===== config.mk =====
export PLATFORM = asap7
export DESIGN_NAME = scan_chain_ctrl
export DESIGN_NICKNAME = d
export VERILOG_FILES = /design/src/rtl/scan_chain_ctrl.sv
export SDC_FILE = /design/constraint.sdc
export NUM_CORES = 1
export LEC_CHECK = 0
export ABC_AREA = 1
export BUFFER_PORTS_ARGS = -buffer_cell BUFx2_ASAP7_75t_R
export CORE_UTILIZATION = 56
export CORNER = BC
export CTS_CLUSTER_SIZE = 24
export DETAILED_ROUTE_END_ITERATION = 6
export HOLD_SLACK_MARGIN = 15.0
export PLACE_DENSITY = 0.89
export SETUP_SLACK_MARGIN = 40.0
export SLEW_MARGIN = 15
export SYNTH_ARGS = -nofsm -noshare
export SYNTH_HDL_FRONTEND = slang
export SYNTH_SLANG_ARGS = --single-unit

===== constraint.sdc =====
# times in ps, capacitances in fF
create_clock -name clk -period 220 [get_ports clk]
set_input_delay 44 -clock clk [delete_from_list [all_inputs] [get_ports clk]]
set_output_delay 44 -clock clk [all_outputs]
set_load 10 [all_outputs]

===== src/rtl/scan_chain_ctrl.sv =====
// Parametrised scan register with CAPTURE / SHIFT / UPDATE command controller.
// Optional UPDATE parity guard enabled by defining SCAN_CHAIN_PARITY_EN.
module scan_chain_ctrl #(
    parameter int                 WIDTH     = 16,
    parameter logic [WIDTH-1:0]   RESET_VAL = '0,
    localparam int                CNT_W     = $clog2(WIDTH + 1)
) (
    input  logic             clk,
    input  logic             rst_n,
    input  logic             start,
    input  logic [1:0]       op,
    input  logic [CNT_W-1:0] len,
    output logic             ready,
    output logic             busy,
    output logic             done,
    input  logic             scan_in,
    output logic             scan_out,
    input  logic [WIDTH-1:0] data_in,
    output logic [WIDTH-1:0] data_out
`ifdef SCAN_CHAIN_PARITY_EN
   ,input  logic             par_in,
    output logic             par_err
`endif
);

    localparam logic [1:0] OP_NOP     = 2'b00;
    localparam logic [1:0] OP_CAPTURE = 2'b01;
    localparam logic [1:0] OP_SHIFT   = 2'b10;
    localparam logic [1:0] OP_UPDATE  = 2'b11;

    typedef enum logic [2:0] {
        S_IDLE,
        S_CAPTURE,
        S_SHIFT,
        S_UPDATE,
        S_DONE
    } state_t;

    state_t            state, state_nxt;
    logic [WIDTH-1:0]  shift_reg;
    logic [CNT_W-1:0]  cnt;
    logic [CNT_W-1:0]  len_clamped;
    logic              accept;
`ifdef SCAN_CHAIN_PARITY_EN
    logic              par_q;
`endif

    assign accept   = (state == S_IDLE) && start;
    assign scan_out = shift_reg[0];

    // A length of zero or anything past WIDTH means a full-width shift.
    always_comb begin
        len_clamped = len;
        if (len == '0 || len > CNT_W'(WIDTH))
            len_clamped = CNT_W'(WIDTH);
    end

    always_ff @(posedge clk or negedge rst_n) begin
        if (!rst_n)
            state <= S_IDLE;
        else
            state <= state_nxt;
    end

    always_comb begin
        state_nxt = state;
        case (state)
            S_IDLE: begin
                if (start) begin
                    case (op)
                        OP_NOP:     state_nxt = S_DONE;
                        OP_CAPTURE: state_nxt = S_CAPTURE;
                        OP_SHIFT:   state_nxt = S_SHIFT;
                        OP_UPDATE:  state_nxt = S_UPDATE;
                        default:    state_nxt = S_DONE;
                    endcase
                end
            end
            S_CAPTURE: state_nxt = S_DONE;
            S_UPDATE:  state_nxt = S_DONE;
            S_SHIFT:   if (cnt == CNT_W'(1)) state_nxt = S_DONE;
            S_DONE:    state_nxt = S_IDLE;
            default:   state_nxt = S_IDLE;
        endcase
    end

    always_comb begin
        ready = (state == S_IDLE);
        busy  = (state != S_IDLE);
        done  = (state == S_DONE);
    end

    always_ff @(posedge clk or negedge rst_n) begin
        if (!rst_n) begin
            shift_reg <= '0;
            data_out  <= RESET_VAL;
            cnt       <= '0;
`ifdef SCAN_CHAIN_PARITY_EN
            par_q     <= 1'b0;
            par_err   <= 1'b0;
`endif
        end else begin
            case (state)
                S_IDLE: begin
                    if (accept && op == OP_SHIFT)
                        cnt <= len_clamped;
`ifdef SCAN_CHAIN_PARITY_EN
                    if (accept && op == OP_UPDATE)
                        par_q <= par_in;
                    if (accept && op == OP_CAPTURE)
                        par_err <= 1'b0;
`endif
                end
                S_CAPTURE: shift_reg <= data_in;
                S_SHIFT: begin
                    shift_reg <= {scan_in, shift_reg[WIDTH-1:1]};
                    cnt       <= cnt - CNT_W'(1);
                end
                S_UPDATE: begin
`ifdef SCAN_CHAIN_PARITY_EN
                    // Parity mismatch protects the live register and latches a sticky error.
                    if ((^shift_reg) != par_q)
                        par_err <= 1'b1;
                    else
                        data_out <= shift_reg;
`else
                    data_out <= shift_reg;
`endif
                end
                default: ;
            endcase
        end
    end

endmodule

==> results.cfg, run 1 <==
[floorplanning]
fp.dieArea_sq_um = 92.7
start_util_pct = 59.2
rows = 27
io_pins = 47
fp.dieH_microns = 9.63
die_w_microns = 9.63
core_area_sq_um = 55.1

[final_layout]
antenna_cells = 0
regArea_sq_um = 15.2
design_area_sq_um = 43.3
area_growth_pct = 32.8
nFillCells = 257
final_layout_size_suffix_gt1_share_pct = 34.4
multi_input_area_sq_um = 15.0
layout.nets = 379

[sta]
skew_ps = 2.87
slew_violations = 0
clock.fmax_mhz = 5150
min_period_ps = 194
totalNegativeSetupSlack_ps = 0
worst_pin_slew_ps = 139
rsz0062_at_grt = yes
period_share_pct = 88.2
hold_ws_ps = 16.6
setup_viol = 0
hold_viol_final = 0
slew_headroom_pct = 56.5

[synthesis]
ys.flop_type = DFFASRHQNx1
async_reset_ff_share_pct = 100
synth_top_area_share_pct = 46.5
synthTopCellsByCount = 42 x NOR2x1, 40 x DFFASRHQNx1, 36 x INVx1
netlist_area_sq_um = 32.6
yosys.area.top_type = DFFASRHQNx1
syn_avg_cell_area_sq_um = 0.140
ys_seq_area_share_pct = 46.5
synth_cells = 233
synth-seq-cells = 40
netlist_top_cells_area = DFFASRHQNx1 47%, NOR2x1 11%, NAND2x1 6.4%
synth-warning-count = 1
yosysMostFrequentCell = NOR2x1
synth_cell_types = 24

[place]
placed_cell_area_sq_um = 38.9
place_congestion = 0.511
place.detailed.hpwl_microns = 409
portBuffers = 46

[worst_setup_path]
worstSetupPathType = flop to output port
critPathArrivalTime_ps = 150
cp-start-kind = flop
cpPeakStageDelay_ps = 58
worstPathRequired_ps = 176
path_cells = NAND2x2, NOR2x2, INVx2, BUFx6f
cp_max_fo = 3
crit_start = state[0]$_DFFE_PN0P_
slowest_stage = DFFASRHQNx1
worstSetupEndpointType = output port
timing.rr.start = state[0]$_DFFE_PN0P_

[detailed_routing]
routed-via-count = 2409
drt_wl_total_microns = 631
via_per_inst = 5.93
wl_m3_microns = 322
wl_m2_microns = 198
wire_per_inst_microns = 1.55
wl_m4_microns = 81
initialDrtViolationCount = 45
drc = 0
firstDrtPassIters = 2
ant_nets = 0

[clock_tree]
clockBufferDepth = 2
numCtsBuffers = 5
root_buffer = BUFx2
h-tree-depth = 2
clk_pin_slew_ps = 25
clk_latency_ps = 38
cts_tree = built
cts.sinks = 40

[pwr]
leakage_nw = 21.4
vdd.ir_drop.worst_uv = 11000
p_per_area_mw_per_mm2 = 46500

[run]
drv_cap = 0

[grt]
grt_pass1_wl_microns = 951
globalRouteOverflowTotal = 0
grt_pass1_vias = 2188
grt_max_degree = 41
track_usage_pct = 8.17

[run_status]
status = finished, final reports clean

[min_path]
min_from = data_in[3]
holdCritPathClass = input pin to flop
==> cell families (layout without fill, tap and decap cells) <==
family	after synthesis	after routing	synth area share, %
xor+xnor	2	2	0.984
other cells	1	40	0.134
flops	40	40	46.5
simple gates	77	77	21.7
compound gates	65	65	22.0
buf+inv	48	128	8.63
==> where the power goes <==
group          leakage, nW  internal (mW)  total [mW]  switching [mW]
clock network        0.489         0.0673       0.152          0.0851
logic                 16.4          0.511        1.31           0.797
registers             4.55          0.452       0.553           0.101
==> stage by stage <==
step / worst slack [ps] / total power [mW] / utilization [%] / std cells
6_report: 25.9 / 2.01 / 78.5 / 406
5_1_grt: 21.6 / 2.07 / 78.5 / 406
4_1_cts: 28.9 / 1.89 / 74.1 / 386
3_5_place_dp: 32.2 / 1.66 / 70.5 / 367
3_3_place_gp: 35.4 / 1.65 / 70.5 / 367
2_1_floorplan: 47.3 / 1.52 / - / 272
==> layout make-up <==
| type | instances | area share (%) |
|---|---|---|
| clock buffer | 7 | 1.55 |
| inverter | 37 | 3.94 |
| multi-input combinational | 144 | 34.6 |
| sequential | 40 | 35.0 |
| tap | 54 | 3.64 |
| tie | 40 | 4.04 |
| timing repair buffer | 81 | 16.3 |
| timing repair inverter | 3 | 0.876 |
==> critical path: cells and delay by family (launching register included) <==
family                 cells  cell delay (ps)
and+or+nand+nor            2               29
DFF                        1               58
buffers and inverters      2               23
==> placed cells by master (no fill, tap or decap) <==
cell | netlist | routed
BUFx2 | 1 | 56
DFFASRHQNx1 | 40 | 40
TIEHIx1 | 1 | 40
NOR2x1 | 42 | 38
INVx1 | 36 | 35
NAND2x1 | 24 | 21
BUFx3 | 5 | 19
OAI21x1 | 17 | 17
AO21x1 | 17 | 17
AOI21x1 | 11 | 11
BUFx6f | 2 | 9
OAI22x1 | 8 | 8
OA21x2 | 8 | 8
NOR2x2 | 2 | 6
NAND2x2 | 1 | 4
INVx6 | 0 | 3
AND2x2 | 3 | 3
AO21x2 | 2 | 2
AND4x1 | 2 | 2
OA211x2 | 2 | 2
XOR2x2 | 2 | 2
NOR3x1 | 2 | 2
BUFx4f | 3 | 2
INVx2 | 0 | 1
OR2x2 | 1 | 1
BUFx12 | 0 | 1
INVx8 | 0 | 1
BUFx10 | 0 | 1
==> per-layer routing <==
layer	GRT usage [%]	part of all wire (%)
M3	16.0	51
M7	0	0
M6	0	0
M5	3.12	4.6
M4	3.53	13
M2	17.5	31
==> worst paths after layout <==
check / to / slack, ps / depth (start not counted)
worst max-delay path: busy / 26 / 4
worst min-delay path: shift_reg[3]$_DFFE_PN0P_ / 17 / 3
worst max register to register: shift_reg[10]$_DFFE_PN0P_ / 28 / 9
worst min register to register: shift_reg[9]$_DFFE_PN0P_ / 44 / 1
max in group asynchronous: shift_reg[4]$_DFFE_PN0P_ / 164 / 1
min in group asynchronous: data_out[9]$_DFFE_PN0P_ / 22 / 1
==> timing repair <==
action / CTS / global route
endpoints found under the setup margin: 17 / 40
hold buffers: 0 / 7
cloned: 1 / 5
hold endpoints to repair: 0 / 7
setup buffers: 11 / 8
resized for setup: 9 / 24
pin swaps: 2 / 10
No activity file was read; power rests on OpenSTA's default activity.
==> inputs of run 2 (changes only) <==
--- a/config.mk
+++ b/config.mk
@@ -7,12 +7,14 @@
 export LEC_CHECK = 0
 export ABC_AREA = 1
 export BUFFER_PORTS_ARGS = -buffer_cell BUFx2_ASAP7_75t_R
-export CORE_UTILIZATION = 56
+export CELL_PAD_IN_SITES_DETAIL_PLACEMENT = 0
+export CELL_PAD_IN_SITES_GLOBAL_PLACEMENT = 1
+export CORE_UTILIZATION = 45
 export CORNER = BC
 export CTS_CLUSTER_SIZE = 24
 export DETAILED_ROUTE_END_ITERATION = 6
 export HOLD_SLACK_MARGIN = 15.0
-export PLACE_DENSITY = 0.89
+export PLACE_DENSITY = 0.9
 export SETUP_SLACK_MARGIN = 40.0
 export SLEW_MARGIN = 15
 export SYNTH_ARGS = -nofsm -noshare
==> run 2 against run 1 <==
- clock power is 33% higher
- via count fell by 1.0%
- non-clock buffer count increased by 8
- final area up 2.8%
- combinational power up 4%
- power rose by 4.6%
- worst setup slack better by 1.9 ps
- global-route usage is 1.4 points lower
==> results.cfg, run 2 (same netlist as run 1, synthesis figures left out) <==
[clock_tree]
cts.sinks = 40
h-tree-depth = 2
numCtsBuffers = 5
root_buffer = BUFx2
clockBufferDepth = 2
clk_pin_slew_ps = 28
cts_tree = built
clk_latency_ps = 39

[grt]
track_usage_pct = 6.81
grt_pass1_vias = 2265
grt_max_degree = 41
grt_pass1_wl_microns = 980
globalRouteOverflowTotal = 0

[detailed_routing]
initialDrtViolationCount = 38
wire_per_inst_microns = 1.43
ant_nets = 0
drc = 0
routed-via-count = 2384
via_per_inst = 5.62
drt_wl_total_microns = 606
firstDrtPassIters = 4

[sta]
setup_viol = 0
worst_pin_slew_ps = 131
slew_violations = 0
hold_viol_final = 0
min_period_ps = 192
rsz0062_at_grt = yes
totalNegativeSetupSlack_ps = 0
slew_headroom_pct = 59.1
period_share_pct = 87.4
clock.fmax_mhz = 5200
skew_ps = 2.81
hold_ws_ps = 17.3

[pwr]
power_mw = 2.11
vdd.ir_drop.worst_uv = 9750
leakage_nw = 22.1
p_per_area_mw_per_mm2 = 47400

[min_path]
hold_path_depth = 3
holdCritPathClass = input pin to flop

[final_layout]
final_common_cell = BUFx2
layout.nets = 388
design_area_sq_um = 44.5
antenna_cells = 0
area_growth_pct = 36.4
layout_common_cells = 59 x BUFx2, 40 x NOR2x1, 40 x DFFASRHQNx1, 40 x TIEHIx1, 34 x INVx1
final_layout_size_suffix_gt1_share_pct = 35.6

[worst_setup_path]
critPathArrivalTime_ps = 148
cp_max_fo = 3
worstSetupEndpointType = output port
cp-start-kind = flop
reg2reg_depth = 7
r2r_slack_ps = 42
worstPathRequired_ps = 176
worstSetupPathType = flop to output port

[place]
placed_cell_area_sq_um = 39.0
place.detailed.hpwl_microns = 412
portBuffers = 46
place_congestion = 0.546

[floorplanning]
start_util_pct = 45.9
die_w_microns = 10.5
rows = 31
fp.dieArea_sq_um = 110
io_pins = 47
fp.dieH_microns = 10.5
core_area_sq_um = 71.0

[run]
drv_cap = 0

[run_status]
status = finished, final reports clean
-- run 2: cell types whose count changed in the layout (fill, tap and decap cells not counted), moves of 2 or more --
cell     previous run  this run
BUFx2              56        59
BUFx3              19        21
BUFx4f              2         0
BUFx6f              9        13
INVx2               1         3
INVx6               3         1
NAND2x1            21        23
NAND2x2             4         2
NOR2x1             38        40
-- run 2: worst paths after layout --
check / startpoint / to
max: state[0]$_DFFE_PN0P_ / busy
min: data_in[4] / shift_reg[4]$_DFFE_PN0P_
max reg2reg: state[0]$_DFFE_PN0P_ / cnt[2]$_DFFE_PN0P_
min reg2reg: shift_reg[9]$_DFFE_PN0P_ / shift_reg[9]$_DFFE_PN0P_
max in group asynchronous: rst_n / state[2]$_DFFE_PN0P_
min in group asynchronous: rst_n / data_out[6]$_DFFE_PN0P_
-- run 2: metal layers --
metal  part of all wire (%)  routed length, microns  track usage (%)
M2                       36                     221             14.6
M3                       51                     307             13.9
M4                      9.1                      55             2.53
M5                      3.6                      22             2.26
M6                        0                       0                0
M7                        0                       0                0
-- run 2: per-stage QoR --
stage	std cells	worst slack, ps	utilization [%]
finish	424	27.8	62.7
global route	424	21.4	62.7
CTS	400	27.4	58.8
detailed placement	375	28.0	55.0
global placement	375	31.3	55.0
floorplan	272	47.3	-
-- run 2: final cells by class --
type / count / area, sq um
repair inverters: 3 / 0.248
inverters: 37 / 1.72
clock buffers: 8 / 1.01
flip-flops and latches: 40 / 15.2
fillers: 379 / 26.5
multi-input cells: 145 / 14.9
repair buffers: 89 / 7.87
tie cells: 40 / 1.75
well taps: 62 / 1.81
-- run 2: worst max-delay path, cell delays in order, from the launching register on --
cell,delay [ps]
DFFASRHQNx1,57
NAND2x2,17
NOR2x2,12
INVx2,7
BUFx6f,16
-- run 2: power by group --
part           leakage (nW)  switching, mW  internal (mW)
Combinational          16.7          0.800          0.559
Sequential             4.55         0.0940          0.452
Clock                 0.826         0.0899          0.112
-- run 2: repair_timing --
item / CTS / global route
setup buffers: 11 / 13
resized for setup: 9 / 21
gates cloned: 1 / 5
hold buffers: 5 / 6
pin swaps: 3 / 1
endpoints found under the hold margin: 5 / 5
endpoints found under the setup margin: 26 / 41
==> inputs of run 3 (changes only) <==
--- a/config.mk
+++ b/config.mk
@@ -9,12 +9,13 @@
 export BUFFER_PORTS_ARGS = -buffer_cell BUFx2_ASAP7_75t_R
 export CELL_PAD_IN_SITES_DETAIL_PLACEMENT = 0
 export CELL_PAD_IN_SITES_GLOBAL_PLACEMENT = 1
-export CORE_UTILIZATION = 45
+export CORE_UTILIZATION = 46
 export CORNER = BC
+export CTS_BUF_LIST = BUFx4_ASAP7_75t_R BUFx8_ASAP7_75t_R
 export CTS_CLUSTER_SIZE = 24
 export DETAILED_ROUTE_END_ITERATION = 6
 export HOLD_SLACK_MARGIN = 15.0
-export PLACE_DENSITY = 0.9
+export PLACE_DENSITY = 0.91
 export SETUP_SLACK_MARGIN = 40.0
 export SLEW_MARGIN = 15
 export SYNTH_ARGS = -nofsm -noshare
==> constraint.sdc (replaced) <==
# times in ps, capacitances in fF
create_clock -name clk -period 220 [get_ports clk]
set_input_delay 55 -clock clk [delete_from_list [all_inputs] [get_ports clk]]
set_output_delay 55 -clock clk [all_outputs]
set_load 10 [all_outputs]
==> run 3 against run 2 <==
- sequential cell count is the same
- sequential power is 0.9% higher
- critical path depth did not move
- wire length fell by 1.2%
- final area decreased by 2.9%
- final cell count down 5.4%
- via count fell by 4.1%
- non-clock buffer count fell by 20
- clock power fell by 24%
- utilization up 0.99 points
- maximum frequency down 9.3%
- power down 3.8%
==> results.cfg, run 3 (same netlist as run 1, synthesis figures left out) <==
[run_status]
status = finished, final reports clean

[final_layout]
antenna_cells = 0
nFillCells = 388
final_layout_size_suffix_gt1_share_pct = 34.0
layout_common_cells = 41 x BUFx2, 40 x DFFASRHQNx1, 40 x TIEHIx1, 35 x INVx1, 34 x NOR2x1
final_common_cell = BUFx2
layout.nets = 368
area_growth_pct = 32.4
multi_input_area_sq_um = 15.6
instances_no_fill = 401
regArea_sq_um = 15.2

[floorplanning]
io_pins = 47
fp.dieArea_sq_um = 109
rows = 30
die_w_microns = 10.4
fp.dieH_microns = 10.4
start_util_pct = 48.1
core_area_sq_um = 67.8

[place]
portBuffers = 46
place_congestion = 0.530
dp_cells = 372
place.detailed.hpwl_microns = 405
dp_slack_ps = 29.2

[clock_tree]
root_buffer = BUFx4
numCtsBuffers = 5
hold_buffers = 0
clk_pin_slew_ps = 18
cts.sinks = 40
clockBufferDepth = 2
clk_latency_ps = 42
cts_tree = built
h-tree-depth = 2

[worst_setup_path]
worstSetupEndpointType = output port
timing.rr.start = state[0]$_DFFE_PN0P_
worstSetupPathType = flop to output port
cpPeakStageDelay_ps = 59
r2r_slack_ps = 22
r2r-end = cnt[1]$_DFFE_PN0P_
path_cells = NAND2x2, NOR2x2, INVx3, BUFx6f
cp-start-kind = flop
reg2reg_depth = 9
cp_max_fo = 4
critPathArrivalTime_ps = 157
slowest_stage = DFFASRHQNx1
worstPathRequired_ps = 165

[sta]
worst_pin_slew_ps = 136
clock.fmax_mhz = 4720
hold_ws_ps = 24.0
totalNegativeSetupSlack_ps = 0
slew_headroom_pct = 57.6
hold_viol_final = 0
period_share_pct = 96.3
rsz0062_at_grt = yes
skew_ps = 2.85
min_period_ps = 212
setup_slack_ps = 8.14
setup_viol = 0
slew_violations = 0

[detailed_routing]
wl_m3_microns = 286
initialDrtViolationCount = 53
drc = 0
wl_m4_microns = 65
wl_m2_microns = 223
via_per_inst = 5.70
drt_wl_total_microns = 599
ant_nets = 0
wire_per_inst_microns = 1.49
firstDrtPassIters = 2
routed-via-count = 2287

[grt]
track_usage_pct = 6.65
grt_pass1_wl_microns = 940
grt_pass1_vias = 2144
grt_max_degree = 41
globalRouteOverflowTotal = 0

[run]
drv_cap = 0

[min_path]
hold_path_end = shift_reg[1]$_DFFE_PN0P_
holdCritPathClass = input pin to flop
hold_path_depth = 3
min_from = data_in[1]

[pwr]
clkPwrFrac_pct = 7.6
vdd.ir_drop.worst_uv = 10400
p_per_area_mw_per_mm2 = 46900
pwr-share-comb_pct = 65.2
p_switching_mw = 0.988
p_sw_share_pct = 48.8
power_frac_seq_pct = 27.2
leakage_nw = 21.0
internal_power_mw = 1.04
run 3: what timing repair did:
action / 4_1_cts / 5_1_grt
resized for setup: 11 / 31
pin swaps: 2 / 13
setup buffers: 12 / 6
hold endpoints to repair: 0 / 0
setup endpoints to repair: 26 / 24
gates cloned: 1 / 3
run 3: worst max path at each step:
stage,startpoint,to
3_3_place_gp,state[0]$_DFFE_PN0P_,shift_reg[10]$_DFFE_PN0P_
3_5_place_dp,state[0]$_DFFE_PN0P_,shift_reg[10]$_DFFE_PN0P_
4_1_cts,state[0]$_DFFE_PN0P_,busy
6_report,state[0]$_DFFE_PN0P_,busy
2_1_floorplan,state[0]$_DFFE_PN0P_,busy
5_1_grt,state[0]$_DFFE_PN0P_,busy
run 3: area by class of cell:
class | count | share of cell area (%)
multi-input cells | 145 | 36.1
flip-flops and latches | 40 | 35.1
repair buffers | 69 | 14.4
inverters | 37 | 4.05
well taps | 60 | 4.05
tie cells | 40 | 4.05
clock buffers | 6 | 1.42
repair inverters | 3 | 0.743
clock inverters | 1 | 0.135
run 3: power groups by stage:
stage	clock network, mW	registers, mW	logic [mW]
after floorplan	0	0.544	0.979
after global routing	0.161	0.559	1.37
final	0.153	0.551	1.32
after global placement	0	0.564	1.08
after detailed placement	0	0.566	1.09
after CTS	0.154	0.550	1.20
run 3: metrics by stage:
| step | total power, mW | cell area (sq um) | utilization, % |
|---|---|---|---|
| 2_1_floorplan | 1.52 | 34.4 | - |
| 3_3_place_gp | 1.64 | 39.0 | 57.5 |
| 3_5_place_dp | 1.65 | 39.0 | 57.5 |
| 4_1_cts | 1.90 | 41.2 | 60.8 |
| 5_1_grt | 2.09 | 43.2 | 63.7 |
| 6_report | 2.03 | 43.2 | 63.7 |
run 3: critical path: cells and delay by family, from the launching register on:
family                 cells  cell delay (ps)
buffers and inverters      2               22
DFF                        1               59
and+or+nand+nor            2               31
run 3: per-layer routing:
layer | track usage (%) | share of wire (%) | vias to the layer above
M1 | - | - | 907
M2 | 14.7 | 37 | 1216
M3 | 13.0 | 48 | 140
M4 | 2.70 | 11 | 24
M5 | 2.31 | 4.0 | 0
M6 | 0 | 0 | 0
M7 | 0 | 0 | -
